<file path="src/rtl/dcm_lock_sequencer_pkg.sv">
// Shared types and constants for the DCM reset/lock sequencer.
// Latency: n/a (definitions only).
// Backpressure: n/a (definitions only).
package dcm_lock_sequencer_pkg;

  // Sequencer states, in bring-up order; FAULT is terminal until NReset.
  typedef enum logic [2:0] {
    RST1   = 3'd0,
    WAIT1  = 3'd1,
    RST2   = 3'd2,
    WAIT2  = 3'd3,
    SETTLE = 3'd4,
    RUN    = 3'd5,
    FAULT  = 3'd6
  } state_t;

  // DCM STATUS bit positions that indicate a stopped clock.
  localparam int ST_CLKIN_STOP = 1;
  localparam int ST_CLKFX_STOP = 2;

  function automatic int max3(input int a, input int b, input int c);
    int m;
    m = (a > b) ? a : b;
    return (m > c) ? m : c;
  endfunction

endpackage

</file>
<file path="src/rtl/dcm_lock_sequencer_sync2.sv">
// Two-flop synchronizer for one asynchronous level into the Clock domain.
// Latency: 2 cycles from input change to q.
// Backpressure: none; a pure level sampler.
// Ports: clk - sampling clock; rst_n - async active-low clear;
//        d - asynchronous input; q - synchronized output.
module dcm_lock_sequencer_sync2 (
  input  logic clk,
  input  logic rst_n,
  input  logic d,
  output logic q
);

  logic meta;

  always_ff @(posedge clk or negedge rst_n) begin
    if (!rst_n) begin
      meta <= 1'b0;
      q    <= 1'b0;
    end else begin
      meta <= d;
      q    <= meta;
    end
  end

endmodule

</file>
<file path="src/rtl/dcm_lock_sequencer.sv">
// Sequences resets for the cascaded main and phase-shift DCMs, holds SysRst until both lock and settle.
// Latency: input edge -> outputs in 3 cycles (2 sync + 1 state register); outputs are registered.
// Backpressure: none; lock loss or stopped clock always restarts the sequence from RST1.
// Ports: Clock/NReset - free-running reference clock and async active-low reset;
//        Locked1_I, Status1_I, Locked2_I - asynchronous DCM status inputs;
//        Dcm1Rst_O, Dcm2Rst_O, SysRst_O - active-high resets; Ready_O (RUN), Fault_O (FAULT);
//        Retries_O - consecutive lock-timeout count, saturating at 15.
module dcm_lock_sequencer
  import dcm_lock_sequencer_pkg::*;
#(
  parameter int RST_CYCLES    = 8,
  parameter int LOCK_TIMEOUT  = 1048576,
  parameter int SETTLE_CYCLES = 1024,
  parameter int MAX_RETRIES   = 7
) (
  input  logic       Clock,
  input  logic       NReset,
  input  logic       Locked1_I,
  input  logic [7:0] Status1_I,
  input  logic       Locked2_I,
  output logic       Dcm1Rst_O,
  output logic       Dcm2Rst_O,
  output logic       SysRst_O,
  output logic       Ready_O,
  output logic       Fault_O,
  output logic [3:0] Retries_O
);

  // Every load is a parameter minus one, so clog2 of the largest parameter is enough bits.
  localparam int CNT_MAX = max3(RST_CYCLES, LOCK_TIMEOUT, SETTLE_CYCLES);
  localparam int CNT_W   = (CNT_MAX > 2) ? $clog2(CNT_MAX) : 1;

  localparam logic [CNT_W-1:0] RST_LOAD    = CNT_W'(RST_CYCLES - 1);
  localparam logic [CNT_W-1:0] WAIT_LOAD   = CNT_W'(LOCK_TIMEOUT - 1);
  localparam logic [CNT_W-1:0] SETTLE_LOAD = CNT_W'(SETTLE_CYCLES - 1);
  localparam logic [3:0]       MAX_R       = 4'((MAX_RETRIES > 15) ? 15 : MAX_RETRIES);

  logic l1, l2, s1, s2, bad;
  logic unused_status;

  dcm_lock_sequencer_sync2 u_sync_l1 (.clk(Clock), .rst_n(NReset), .d(Locked1_I),                .q(l1));
  dcm_lock_sequencer_sync2 u_sync_l2 (.clk(Clock), .rst_n(NReset), .d(Locked2_I),                .q(l2));
  dcm_lock_sequencer_sync2 u_sync_s1 (.clk(Clock), .rst_n(NReset), .d(Status1_I[ST_CLKIN_STOP]), .q(s1));
  dcm_lock_sequencer_sync2 u_sync_s2 (.clk(Clock), .rst_n(NReset), .d(Status1_I[ST_CLKFX_STOP]), .q(s2));

  // Remaining STATUS bits carry no information the sequencer acts on.
  assign unused_status = ^{Status1_I[7:3], Status1_I[0]};

  assign bad = s1 | s2 | ~l1;

  state_t           state, state_nxt;
  logic [CNT_W-1:0] cnt, cnt_load;
  logic [3:0]       retries_nxt;
  logic             expire, timeout;

  assign expire = (cnt == '0);

  always_comb begin
    state_nxt   = state;
    retries_nxt = Retries_O;
    timeout     = 1'b0;
    cnt_load    = RST_LOAD;

    // Within each state: bad > timeout > normal progress.
    unique case (state)
      RST1:   if (expire) state_nxt = WAIT1;
      WAIT1: begin
        if (expire)  timeout   = 1'b1;
        else if (l1) state_nxt = RST2;
      end
      RST2: begin
        if (bad)         state_nxt = RST1;
        else if (expire) state_nxt = WAIT2;
      end
      WAIT2: begin
        if (bad)         state_nxt = RST1;
        else if (expire) timeout   = 1'b1;
        else if (l2)     state_nxt = SETTLE;
      end
      SETTLE: begin
        if (bad || !l2) begin
          state_nxt = RST1;
        end else if (expire) begin
          state_nxt   = RUN;
          retries_nxt = 4'd0;
        end
      end
      RUN:    if (bad || !l2) state_nxt = RST1;
      FAULT:  state_nxt = FAULT;
      default: state_nxt = RST1;
    endcase

    // A timeout with the retry budget already spent is terminal.
    if (timeout) begin
      if (Retries_O >= MAX_R) begin
        state_nxt = FAULT;
      end else begin
        state_nxt   = RST1;
        retries_nxt = (Retries_O == 4'd15) ? 4'd15 : Retries_O + 4'd1;
      end
    end

    unique case (state_nxt)
      RST1, RST2:   cnt_load = RST_LOAD;
      WAIT1, WAIT2: cnt_load = WAIT_LOAD;
      SETTLE:       cnt_load = SETTLE_LOAD;
      default:      cnt_load = '0;
    endcase
  end

  always_ff @(posedge Clock or negedge NReset) begin
    if (!NReset) begin
      state     <= RST1;
      cnt       <= RST_LOAD;
      Retries_O <= 4'd0;
      Dcm1Rst_O <= 1'b1;
      Dcm2Rst_O <= 1'b1;
      SysRst_O  <= 1'b1;
      Ready_O   <= 1'b0;
      Fault_O   <= 1'b0;
    end else begin
      state     <= state_nxt;
      Retries_O <= retries_nxt;
      // Reload on every state change so each state sees a fresh interval.
      if (state_nxt != state) cnt <= cnt_load;
      else if (!expire)       cnt <= cnt - 1'b1;
      // Outputs are decoded from the next state so they change with the state register.
      Dcm1Rst_O <= (state_nxt == RST1) || (state_nxt == FAULT);
      Dcm2Rst_O <= (state_nxt == RST1) || (state_nxt == RST2) || (state_nxt == FAULT);
      SysRst_O  <= (state_nxt != RUN);
      Ready_O   <= (state_nxt == RUN);
      Fault_O   <= (state_nxt == FAULT);
    end
  end

endmodule

</file>
<file path="config.mk">
export PLATFORM = ihp-sg13g2
export DESIGN_NAME = dcm_lock_sequencer
export DESIGN_NICKNAME = d
export VERILOG_FILES = /design/src/rtl/dcm_lock_sequencer_pkg.sv /design/src/rtl/dcm_lock_sequencer_sync2.sv /design/src/rtl/dcm_lock_sequencer.sv
export SDC_FILE = /design/constraint.sdc
export NUM_CORES = 1
export LEC_CHECK = 0
export ABC_CLOCK_PERIOD_IN_PS = 4250
export BUFFER_PORTS_ARGS = -buffer_cell sg13g2_buf_4
export CORE_MARGIN = 22
export CORE_UTILIZATION = 60
export DETAILED_ROUTE_END_ITERATION = 8
export GPL_ROUTABILITY_DRIVEN = 0
export PLACE_DENSITY = 0.83
export SETUP_SLACK_MARGIN = 0.1
export SKIP_CTS_REPAIR_TIMING = 1
export SLEW_MARGIN = 20
export SYNTH_ARGS = -nofsm -noshare
export SYNTH_HDL_FRONTEND = slang
export SYNTH_SLANG_ARGS = --single-unit
</file>
<file path="constraint.sdc">
create_clock -name Clock -period 4.25 [get_ports Clock]
set_input_delay 0.6375 -clock Clock [delete_from_list [all_inputs] [get_ports Clock]]
set_output_delay 0.6375 -clock Clock [all_outputs]
set_load 0.01 [all_outputs]
</file>
# After elaboration in Yosys (flattened, before gate mapping)
# Cells that the tools add are included.
[totals]
inputBits = 12
wordCells = 74
regBits = 40
output_inout_bits = 9
[op_classes]
bitwise_logic = 3
reduce_logical = 10
n_mux = 26
n_addsub = 2
eq_ne = 16
order_cmp = 1
[ops]
columns = ["cell", "n"]
rows = [
  ["case mux 20 bit (3 select lines)", 1],
  ["2-to-1 mux 20 bit", 2],
  ["2-to-1 mux 3 bit", 13],
  ["2-to-1 mux 4 bit", 6],
  ["case mux 3 bit (7 select lines)", 1],
  ["zero test 20 bit", 1],
  ["subtractor 20 x 1 -> 20 bit, second input constant", 1],
  ["equality test 3 bit, second input constant", 6],
  ["equality test 3 x 2 -> 1 bit, second input constant", 4],
  ["equality test 3 x 1 -> 1 bit, second input constant", 2],
  ["zero test 3 bit", 2],
  ["adder 4 x 1 -> 4 bit, second input constant", 1],
  ["equality test 4 bit, second input constant", 1],
  ["greater-or-equal comparator 4 x 3 -> 1 bit, second input constant", 1],
  ["logical OR 1 bit", 4],
  ["OR reduction 2 bit", 2],
  ["inequality test 3 bit", 1],
  ["inequality test 3 bit, second input constant", 1],
  ["2-to-1 mux 1 bit", 2],
  ["inequality test 2 x 1 -> 1 bit, second input constant", 1],
  ["bitwise OR 1 bit", 2],
  ["case mux 1 bit (2 select lines)", 1],
  ["zero test 1 bit", 1],
  ["NOT 1 bit", 1],
]

# Longest topological paths before layout
# Gate-level depths: netlist (run 1).
[depth]
ltp_word = 10
mapped_depth = 10
depth_no_buf = 8

# By module
# Synthesis (run 1) repeated with hierarchy kept, for this count alone.
[unflattened]
hier_cells = 235
area_unflattened_um2 = 4042.3
[modules_own_cells]
columns = ["module", "area_each_um2", "seq_area_each_um2", "instances", "cells_each"]
rows = [
  ["dcm_lock_sequencer", 3650.3, 1567.6, 1, 227],
  ["dcm_lock_sequencer_sync2", 98.0, 98.0, 4, 2],
]

# Worst setup path before layout (run 1)
# Ideal clock, no wire load.
[synth_path]
path_kind = "register to register"
startpoint = "register cnt[7]"
endpoint = "register cnt[9]"
period_less_slack_ns = 1.594
path_buffers = 1
stages_incl_launch_ff = 10
setup_time_ns = 0.128
required_ns = 4.122
slack_ns = 2.656
arrival_ns = 1.466
cell_sequence = "dfrbpq_1 or4_1 nor4_2 nand2_2 o21ai_1 nor3_2 nor3_2 nand2_2 buf_4 o21ai_1"
[synth_via]
elab_chain_len = 9
word_cells_on_any_way = 27
cone_classes = "1 x add/sub; 6 x eq/ne; 16 x mux; 4 x reduce/logical"
[synth_lines]
columns = ["item", "line", "source"]
rows = [
  ["start, declared", "dcm_lock_sequencer.sv:52", "logic [CNT_W-1:0] cnt, cnt_load;"],
  ["start signal, assigned", "dcm_lock_sequencer.sv:125", "if (state_nxt != state) cnt <= cnt_load;"],
  ["start signal, assigned", "dcm_lock_sequencer.sv:126", "else if (!expire) cnt <= cnt - 1'b1;"],
  ["zero test 20 bit", "dcm_lock_sequencer.sv:56", "assign expire = (cnt == '0);"],
  ["2-to-1 mux 3 bit, or another cell as far along", "dcm_lock_sequencer.sv:83", "end else if (expire) begin"],
  ["2-to-1 mux 3 bit, or another cell as far along", "dcm_lock_sequencer.sv:81", "if (bad || !l2) begin"],
  ["case mux 3 bit (7 select lines) / case mux 1 bit (2 select lines) (equally long branches)", "dcm_lock_sequencer.sv:65", "unique case (state)"],
  ["2-to-1 mux 3 bit", "dcm_lock_sequencer.sv:94", "if (timeout) begin"],
  ["equality test 3 x 1 -> 1 bit, or another cell as far along", "dcm_lock_sequencer.sv:103", "unique case (state_nxt)"],
  ["OR reduction 2 bit", "dcm_lock_sequencer.sv:103", ""],
  ["case mux 20 bit (3 select lines)", "dcm_lock_sequencer.sv:103", ""],
  ["2-to-1 mux 20 bit", "dcm_lock_sequencer.sv:125", ""],
]
# Several ways; a longest one is shown, not always the timed one. The select of a mux whose other input is x is not followed.
# A chain may end at the register's enable or synchronous reset.

# Worst setup path in the final report (run 1)
[layout_path]
startpoint = "register cnt[5]"
endpoint = "register cnt[11]"
# Same word-level chain as after synthesis.

==> results of run 1 <==
-- cells in the mapped netlist (all sizes together) (4+ instances only) --
cell / n / area share
nor2b: 5 / 0.012
nand4: 4 / 0.012
nand2b: 5 / 0.012
a21o: 4 / 0.014
and2: 5 / 0.012
dfrbpq: 40 / 0.54
xnor2: 12 / 0.048
nor2: 13 / 0.026
nand3: 11 / 0.027
nor3: 10 / 0.029
nand2: 20 / 0.042
o21ai: 24 / 0.060
nor4: 8 / 0.030
inv: 13 / 0.019
a21oi: 14 / 0.036
-- power by group --
group          internal [W]  switching [W]
combinational     0.0000789      0.0000687
sequential         0.000632      0.0000561
clock             0.0000775      0.0000776
-- how the worst max path moves through the flow --
| stage | from | endpoint | depth (start not counted) |
|---|---|---|---|
| after detailed placement | cnt[5] | cnt[11] | 10 |
| after CTS | cnt[5] | cnt[11] | 10 |
| after floorplan | cnt[7] | cnt[9] | 9 |
| final | cnt[5] | cnt[11] | 10 |
| after global placement | cnt[5] | cnt[11] | 10 |
| after global routing | cnt[5] | cnt[11] | 10 |
-- cell families after synthesis --
kind of cell	synth area share
mux	0.00997
xor+xnor	0.0598
buf+inv	0.0274
simple gates	0.246
compound gates	0.119
flops	0.538
-- cell usage in the layout, fill, tap and decap left out --
| master | netlist | routed |
|---|---|---|
| a21oi_1 | 13 | 13 |
| buf_1 | 2 | 12 |
| buf_4 | 1 | 23 |
| xor2_1 | 3 | 3 |
| nor3_1 | 8 | 8 |
| nand3b_1 | 2 | 2 |
| xnor2_1 | 12 | 12 |
| nand2_2 | 2 | 2 |
| or3_1 | 1 | 1 |
| nor2b_1 | 5 | 5 |
| nand3_1 | 11 | 11 |
| nor4_2 | 2 | 2 |
| nand2b_1 | 5 | 5 |
| mux2_1 | 2 | 2 |
| o21ai_1 | 24 | 24 |
| nor4_1 | 6 | 6 |
| a21o_1 | 4 | 4 |
| nand4_1 | 4 | 4 |
| dfrbpq_1 | 40 | 40 |
| or2_1 | 2 | 2 |
| or4_1 | 3 | 3 |
| and2_1 | 5 | 5 |
| inv_1 | 13 | 13 |
| nand2_1 | 18 | 18 |
| a21oi_2 | 1 | 1 |
| a22oi_1 | 3 | 3 |
| nor3_2 | 2 | 2 |
| and3_1 | 2 | 2 |
| and4_1 | 2 | 2 |
| nor2_1 | 13 | 13 |
-- registers in the layout, summed over array words and instances, names as in the netlist --
| signal | flops |
|---|---|
| cnt | 20 |
| SysRst_O | 1 |
| u_sync_s1.meta | 1 |
| u_sync_s2.q | 1 |
| u_sync_l2.q | 1 |
| u_sync_l2.meta | 1 |
| Dcm1Rst_O | 1 |
| u_sync_l1.q | 1 |
| Dcm2Rst_O | 1 |
| u_sync_s2.meta | 1 |
| u_sync_l1.meta | 1 |
| Retries_O | 4 |
| Ready_O | 1 |
| Fault_O | 1 |
| u_sync_s1.q | 1 |
| state | 3 |
-- stage by stage --
stage               area, µm²  total power, W
global placement         3900        0.000829
detailed placement       3900        0.000839
floorplan                3640        0.000798
finish                   4030        0.000991
CTS                      4030        0.000997
global route             4030         0.00104
-- per-layer routing --
layer | share of wire | GRT usage
Metal3 | 0.44 | 0.0829
Metal4 | 0.017 | 0
Metal5 | 0.0028 | 0
Metal2 | 0.54 | 0.145
-- layout make-up --
| cell class | count | area (µm²) | share of cell area |
|---|---|---|---|
| Inverter | 13 | 70.8 | 0.0175 |
| Clock buffer | 9 | 131 | 0.0324 |
| Sequential cell | 40 | 1960 | 0.486 |
| Multi-Input combinational cell | 155 | 1580 | 0.392 |
| Timing Repair Buffer | 26 | 290 | 0.0720 |
==> qor.txt, run 1 <==
status: finished, final reports clean
worst setup margin: 2220 ps
Synthesis Warnings: 1
Die X-Extent: 122 µm
slowest CP cell: o21ai_1
Synth Net Count: 223
worst slack at placement: 2250 ps
CP required: 4340 ps
critical path startpoint category: register
vias: 1552
setup TNS: 0 ps
Worst Tran Pin Value: 299 ps
Slew Limit Fails: 0
CP Data Arrival Time: 2120 ps
Core Util, Final: 0.686
crit path buf inv count: 2
startpoint of the worst hold path: u_sync_s2.meta
Worst path max stage delay: 260 ps
Metal2 WL: 2.88 mm
# Max-Cap Violations: 0
fraction of layout cells with a size suffix above 1: 0.123
Antenna Violating Nets Remaining: 0
Hold Crit Endpoint: u_sync_s2.q
Max VDD drop: 2500 µV
DR pass1 iterations: 4
area grow syn2layout: 10.8%
cell family with most CP delay: simple AND/OR/NAND/NOR gates
area of the core: 0.00588 mm²
critical path endpoint category: register
TritonCTS buffer count: 9
via/cell ratio: 6.39
Register-to-Register Path Depth: 10
reg2reg setup slack: 2220 ps
clk buf depth: 2
I/O Pins: 21
Most used DFF post-synth: dfrbpq_1
CTS tree: built
Distinct cells, synth: 30
initial antenna violation count: 0
PD cells: 246 mW/mm²
Peak Freq: 0.493 GHz
Final Hold Viols: 0
Worst Path Class, Setup: reg2reg
Seq/Total Area, Yosys: 0.538
capturing point of the worst reg2reg path: cnt[11]
hold depth: 0
Hold Crit Class: reg2reg
number of DRC markers in iteration 0: 115
hpwl dp: 4.13 mm
Avg WL per Cell: 22.1 µm
DRC viols: 0
cells along the critical path: or4_1 -> nor4_2 -> nand2_2 -> buf_1 -> o21ai_1 -> nor3_2 -> nor3_2 -> nand2_2 -> buf_1 -> o21ai_1
GRT Total Usage: 0.0550
Fin Clk Skew: 6.93 ps
total wire length: 5.37 mm
fin crit period: 2030 ps
unrepaired setup endpoints after global routing: false
max-fanout violation count: 0
# port buffers: 14
Metal3 WL post-DR: 2.39 mm
Min Hold Slack: 189 ps
Post-Synthesis Cell Area: 0.00364 mm²
n_diodes: 0
Lkg Pwr: 133 nW
total grt overflow: 0
final non-filler cell total: 243
Slew headroom: 0.881
Core Rows: 20
Well Taps: 0
nets: 257
routed wl Metal4: 93 µm
Worst-Skew Late Latency: 220 ps
Reg clk slew, reported paths: 40 ps
Worst R2R Start: cnt[5]
fill cell count: 300
die area: 0.0149 mm²
worst-path fanout max: 8
Die Y: 122 µm
Cells after DPL: 234
largest net degree at the start of global routing: 9
fin crit share: 0.478
Mean Syn Cell Area: 17.3 µm²
H-tree depth: 3
Final setup viols: 0
Clock Tree Root: buf_4
initial cell density of the core: 0.619
vias in the first global route: 1570
# clock sinks: 40
global-route wire length before repair: 8.96 mm
Synth Register Bits: 40
post-synthesis cell count: 211
Note: power is estimated with default switching activity, not from simulation.
==> run 2, diff against run 1 <==
--- a/config.mk
+++ b/config.mk
@@ -5,13 +5,13 @@
 export SDC_FILE = /design/constraint.sdc
 export NUM_CORES = 1
 export LEC_CHECK = 0
-export ABC_CLOCK_PERIOD_IN_PS = 4250
+export ABC_CLOCK_PERIOD_IN_PS = 2100
 export BUFFER_PORTS_ARGS = -buffer_cell sg13g2_buf_4
 export CORE_MARGIN = 22
-export CORE_UTILIZATION = 60
+export CORE_UTILIZATION = 58
 export DETAILED_ROUTE_END_ITERATION = 8
 export GPL_ROUTABILITY_DRIVEN = 0
-export PLACE_DENSITY = 0.83
+export PLACE_DENSITY = 0.81
 export SETUP_SLACK_MARGIN = 0.1
 export SKIP_CTS_REPAIR_TIMING = 1
 export SLEW_MARGIN = 20
==> constraint.sdc (replaced) <==
create_clock -name Clock -period 2.1 [get_ports Clock]
set_input_delay 0.315 -clock Clock [delete_from_list [all_inputs] [get_ports Clock]]
set_output_delay 0.315 -clock Clock [all_outputs]
set_load 0.01 [all_outputs]
==> run 2 against run 1 <==
Die area rose by 2.2%. Total power rose by 100%. Register-to-register slack got worse by 2000 ps. Routed wire length rose by 3.8%. First-iteration DRC count rose by 7.0%. Maximum frequency rose by 7.6%. Non-clock buffer count rose by 1. Combinational power rose by 110%. Worst setup slack got worse by 2000 ps. Critical endpoint unchanged. Hold slack got worse by 15 ps.
==> qor.txt, run 2 (same netlist as run 1, synthesis figures left out) <==
status: finished, final reports clean
die area: 0.0152 mm² (+2.2%)
Core Rows: 20 (unchanged)
number of DRC markers in iteration 0: 123 (+7.0%)
TritonCTS buffer count: 9 (unchanged)
Well Taps: 0 (unchanged)
routed wl Metal4: 235 µm (+150%)
setup TNS: 0 ps (unchanged)
startpoint of the worst hold path: Locked2_I
vias: 1608 (+3.6%)
area of the multi-input gates: 0.00159 mm² (+0.34%)
critical path startpoint category: register
hpwl dp: 4.25 mm (+2.8%)
# port buffers: 14 (unchanged)
PD cells: 496 mW/mm² (+100%)
Cells after DPL: 233 (-0.43%)
via/cell ratio: 6.59 (+3.2%)
Worst Tran Pin Value: 296 ps (-3.65 ps)
Largest register FFs: 20 (unchanged)
Final Hold Viols: 0 (unchanged)
Largest regs: cnt (20), Retries_O (4), state (3)
area of the core: 0.00595 mm² (+1.2%)
n_diodes: 0 (unchanged)
# clock sinks: 40 (unchanged)
Peak Freq: 0.530 GHz (+7.6%)
Sequential Area: 0.00196 mm² (unchanged)
fraction of layout cells with a size suffix above 1: 0.135 (+0.0118)
commonest non-fill, non-tap cells in the layout: dfrbpq_1 (40), o21ai_1 (24), buf_4 (23)
Metal3 WL post-DR: 2.44 mm (+2.4%)
Die X-Extent: 123 µm (+1.1%)
GRT Total Usage: 0.0538 (-0.00115)
Reg clk slew, reported paths: 40 ps (about the same)
critical path endpoint category: register
clk buf depth: 2 (unchanged)
Worst-Skew Late Latency: 230 ps (about the same)
largest net degree at the start of global routing: 9 (unchanged)
unrepaired setup endpoints after global routing: false
Hold Crit Class: in2reg
Final setup viols: 0 (unchanged)
Antenna Violating Nets Remaining: 0 (unchanged)
H-tree depth: 3 (unchanged)
capturing point of the worst reg2reg path: cnt[11]
Slew headroom: 0.882 (+0.00145)
Register-to-Register Path Depth: 10 (unchanged)
vias in the first global route: 1601 (+2.0%)
Slew Limit Fails: 0 (unchanged)
total wire length: 5.58 mm (+3.8%)
Avg WL per Cell: 22.8 µm (+3.4%)
Power, Total: 0.00201 W (+100%)
hold depth: 1 (+1)
Core Util, Final: 0.680 (-0.00562)
initial antenna violation count: 0 (unchanged)
total grt overflow: 0 (unchanged)
commonest non-fill, non-tap cell in the layout: dfrbpq_1
fill cell count: 272 (-9.3%)
fin crit share: 0.898 (+0.421)
Lkg Pwr: 144 nW (+8.4%)
initial cell density of the core: 0.612 (-0.00755)
DRC viols: 0 (unchanged)
fin crit period: 1890 ps (-144 ps)
nets: 258 (+0.39%)
worst-path fanout max: 8 (unchanged)
I/O Pins: 21 (unchanged)
Min Hold Slack: 174 ps (-14.9 ps)
Hold Crit Endpoint: u_sync_l2.meta
CTS tree: built
reg2reg setup slack: 210 ps (-2010 ps)
DR pass1 iterations: 4 (unchanged)
Metal2 WL: 2.90 mm (+0.63%)
Die Y: 123 µm (+1.1%)
CP required: 2190 ps (-2150 ps)
Fin Clk Skew: 5.93 ps (-0.996 ps)
Worst Path Class, Setup: reg2reg
Clock Tree Root: buf_4
Most flops, register: cnt
final non-filler cell total: 244 (+0.41%)
Worst R2R Start: cnt[7]
# Max-Cap Violations: 0 (unchanged)
max-fanout violation count: 0 (unchanged)
global-route wire length before repair: 9.28 mm (+3.5%)
CP Data Arrival Time: 1980 ps (-140 ps)
area grow syn2layout: 11.2%
Max VDD drop: 4160 µV (+67%)
==> run 2: power breakdown <==
part,total (W),switching [W],internal [W]
clock network,0.000313,0.000156,0.000157
logic,0.000304,0.000144,0.000161
registers,0.00139,0.000115,0.00128
total,0.00201,0.000414,0.00160
==> run 2: routing by layer <==
metal / share of wire / vias up / global-route usage
Metal1: - / 840 / -
Metal3: 0.44 / 54 / 0.0795
Metal5: 0.00018 / - / 0
Metal4: 0.042 / 2 / 0.00184
Metal2: 0.52 / 712 / 0.142
==> run 2: worst max path at each step <==
stage	from	endpoint	slack, ps	cells after the start
2_1_floorplan	cnt[7]	cnt[9]	510	9
3_3_place_gp	cnt[7]	cnt[11]	240	9
3_5_place_dp	cnt[0]	cnt[11]	140	9
4_1_cts	cnt[5]	cnt[11]	130	9
5_1_grt	cnt[5]	cnt[11]	70	10
6_report	cnt[7]	cnt[11]	210	10
==> run 2: area by class of cell <==
type | instances | area share
Sequential cell | 40 | 0.484
Multi-Input combinational cell | 155 | 0.392
Timing Repair Buffer | 27 | 0.0744
Clock buffer | 9 | 0.0323
Inverter | 13 | 0.0175
==> run 2: worst max-delay path, cell delays in order, from the launching register on <==
cell      delay [ps]
dfrbpq_1         200
or4_1            240
nor4_2           130
buf_2            140
a21o_1           140
or2_1             90
nand4_1          210
nor3_2           160
nand2_2          160
buf_2            150
o21ai_1          120
==> run 2: per-stage QoR <==
step                worst slack [ps]  cell area, µm²
global route                    74.0            4050
finish                           214            4050
global placement                 237            3900
CTS                              133            4030
floorplan                        506            3640
detailed placement               143            3900
==> run 3, diff against run 2 <==
--- a/config.mk
+++ b/config.mk
@@ -5,13 +5,14 @@
 export SDC_FILE = /design/constraint.sdc
 export NUM_CORES = 1
 export LEC_CHECK = 0
-export ABC_CLOCK_PERIOD_IN_PS = 2100
+export ABC_CLOCK_PERIOD_IN_PS = 1500
 export BUFFER_PORTS_ARGS = -buffer_cell sg13g2_buf_4
 export CORE_MARGIN = 22
-export CORE_UTILIZATION = 58
+export CORE_UTILIZATION = 52
+export CTS_CLUSTER_SIZE = 7
 export DETAILED_ROUTE_END_ITERATION = 8
 export GPL_ROUTABILITY_DRIVEN = 0
-export PLACE_DENSITY = 0.81
+export PLACE_DENSITY = 0.77
 export SETUP_SLACK_MARGIN = 0.1
 export SKIP_CTS_REPAIR_TIMING = 1
 export SLEW_MARGIN = 20
==> constraint.sdc (replaced) <==
create_clock -name Clock -period 1.5 [get_ports Clock]
set_input_delay 0.225 -clock Clock [delete_from_list [all_inputs] [get_ports Clock]]
set_output_delay 0.225 -clock Clock [all_outputs]
set_load 0.01 [all_outputs]
==> run 3 against run 2 <==
The run now ends with negative setup slack unresolved. First-iteration DRC count grew 1.6%. Via count grew 8.8%. Core utilization grew 1.6 points. Global-route usage grew 0.29 points. Hold slack lost 86 ps. Highest routed layer is now Metal4.
==> qor.txt, run 3 (same netlist as run 1, synthesis figures left out) <==
status: complete, but fails checks
failing checks: negative setup slack
area grow syn2layout: 26.8%
Avg WL per Cell: 20.7 µm (-9.2%)
commonest non-fill, non-tap cells in the layout: buf_1 (57), dfrbpq_1 (40), o21ai_1 (24)
routed wl Metal4: 215 µm (-8.5%)
CP required: 1590 ps (-600 ps)
Slew headroom: 0.909 (+0.0267)
commonest non-fill, non-tap cell in the layout: buf_1
total wire length: 6.27 mm (+12%)
crit path buf inv count: 2 (unchanged)
Register-to-Register Path Depth: 10 (unchanged)
PD cells: 651 mW/mm² (+31%)
Die X-Extent: 128 µm (+3.6%)
reg2reg setup slack: -120 ps (-330 ps)
Metal2 WL: 3.44 mm (+19%)
fin crit period: 1620 ps (-271 ps)
worst-path fanout max: 6 (-2)
Largest register FFs: 20 (unchanged)
capturing point of the worst reg2reg path: cnt[7]
Cells after DPL: 286 (+23%)
Final setup viols: 20 (+20)
Well Taps: 0 (unchanged)
area of the core: 0.00663 mm² (+11%)
Power, Total: 0.00300 W (+49%)
setup TNS: -1550 ps (-1550 ps)
Worst Path Class, Setup: reg2reg
max-fanout violation count: 0 (unchanged)
Hold Crit Class: in2reg
fraction of layout cells with a size suffix above 1: 0.189 (+0.0535)
Antenna Violating Nets Remaining: 0 (unchanged)
critical path endpoint category: register
Core Util, Final: 0.696 (+0.0160)
final non-filler cell total: 302 (+24%)
Worst-Skew Late Latency: 230 ps (about the same)
CP Data Arrival Time: 1700 ps (-280 ps)
Core Rows: 21 (+5.0%)
total grt overflow: 0 (unchanged)
worst setup margin: -115 ps (-329 ps)
Die Y: 128 µm (+3.6%)
Max VDD drop: 5770 µV (+39%)
Lkg Pwr: 151 nW (+4.4%)
Max Used Layer: Metal4
n_diodes: 0 (unchanged)
# port buffers: 14 (unchanged)
Reg clk slew, reported paths: 40 ps (about the same)
hpwl dp: 4.68 mm (+10%)
unrepaired setup endpoints after global routing: true
cells along the critical path: or4_1 -> nor4_2 -> buf_2 -> nand2_2 -> o21ai_1 -> nor3_2 -> nor3_2 -> nand2_2 -> buf_8 -> o21ai_1
Largest regs: cnt (20), Retries_O (4), state (3)
Worst Tran Pin Value: 229 ps (-66.9 ps)
hold depth: 1 (unchanged)
Worst R2R Start: cnt[7]
CTS tree: built
cell family with most CP delay: simple AND/OR/NAND/NOR gates
critical path startpoint category: register
global-route wire length before repair: 10.1 mm (+8.9%)
Most flops, register: cnt
vias: 1749 (+8.8%)
slowest CP cell: or4_1
initial antenna violation count: 0 (unchanged)
GRT Total Usage: 0.0567 (+0.00289)
Hold Crit Endpoint: u_sync_s1.meta
fin crit share: 1.08 (+0.178)
I/O Pins: 21 (unchanged)
Fin Clk Skew: 8.89 ps (+2.96 ps)
# clock sinks: 40 (unchanged)
Final Cell Area: 0.00462 mm² (+14%)
DR pass1 iterations: 4 (unchanged)
vias in the first global route: 1772 (+11%)
Peak Freq: 0.619 GHz (+17%)
Metal3 WL post-DR: 2.61 mm (+7.0%)
die area: 0.0163 mm² (+7.4%)
via/cell ratio: 5.79 (-12%)
number of DRC markers in iteration 0: 125 (+1.6%)
nets: 316 (+22%)
clk buf depth: 2 (unchanged)
Slew Limit Fails: 0 (unchanged)
DRC viols: 0 (unchanged)
Area after DPL: 0.00432 mm² (+11%)
Clock Tree Root: buf_4
startpoint of the worst hold path: Status1_I[1]
largest net degree at the start of global routing: 9 (unchanged)
H-tree depth: 3 (unchanged)
initial cell density of the core: 0.549 (-0.0626)
Worst path max stage delay: 230 ps (about the same)
# Max-Cap Violations: 0 (unchanged)
Final Hold Viols: 0 (unchanged)
TritonCTS buffer count: 9 (unchanged)
==> run 3: cell count changes in the layout (fill, tap and decap cells not counted), moves of 2 or more <==
cell	before	now
nor3_2	2	4
nor4_2	2	6
buf_1	11	57
nor3_1	8	6
buf_2	2	11
buf_8	0	3
nor4_1	6	2
nand2_1	18	16
nor2_1	13	10
nor2_2	0	3
nand2_2	2	4
==> run 3: layer usage <==
| layer | track usage | up-vias |
|---|---|---|
| Metal2 | 0.143 | 752 |
| Metal4 | 0.00176 | 0 |
| Metal1 | - | 954 |
| Metal5 | 0 | - |
| Metal3 | 0.0892 | 43 |
==> run 3: power by group <==
group / switching [W] / total, W / internal, W
Combinational: 0.000334 / 0.000678 / 0.000344
Clock: 0.000228 / 0.000448 / 0.000220
Sequential: 0.0000890 / 0.00188 / 0.00179
==> run 3: stage by stage <==
step	hold slack [ps]	setup slack (ps)
after floorplan	184	-85.8
after global placement	185	-59.6
after detailed placement	184	-87.4
after CTS	74.1	-107
after global routing	52.2	-198
final	88.4	-115
==> run 3: area by class of cell <==
type / instances / area, µm²
fill: 329 / 2010
clock buffer: 9 / 131
sequential: 40 / 1960
timing repair buffer: 85 / 787
multi-input combinational: 155 / 1670
inverter: 13 / 70.8
==> run 3: how the worst max path moves through the flow <==
stage	slack (ps)	cells past startpoint	from	to
after floorplan	-90	9	cnt[7]	cnt[9]
after global placement	-60	10	cnt[12]	cnt[16]
after detailed placement	-90	9	cnt[7]	cnt[1]
after CTS	-110	10	cnt[12]	cnt[7]
after global routing	-200	10	cnt[4]	cnt[7]
final	-120	10	cnt[7]	cnt[7]
==> run 3: worst register-to-register path, stage by stage, from the launching register on <==
cell	delay, ps
dfrbpq_1	180
or4_1	230
nor4_2	90
buf_2	120
nand2_2	90
o21ai_1	200
nor3_2	120
nor3_2	140
nand2_2	110
buf_8	100
o21ai_1	100
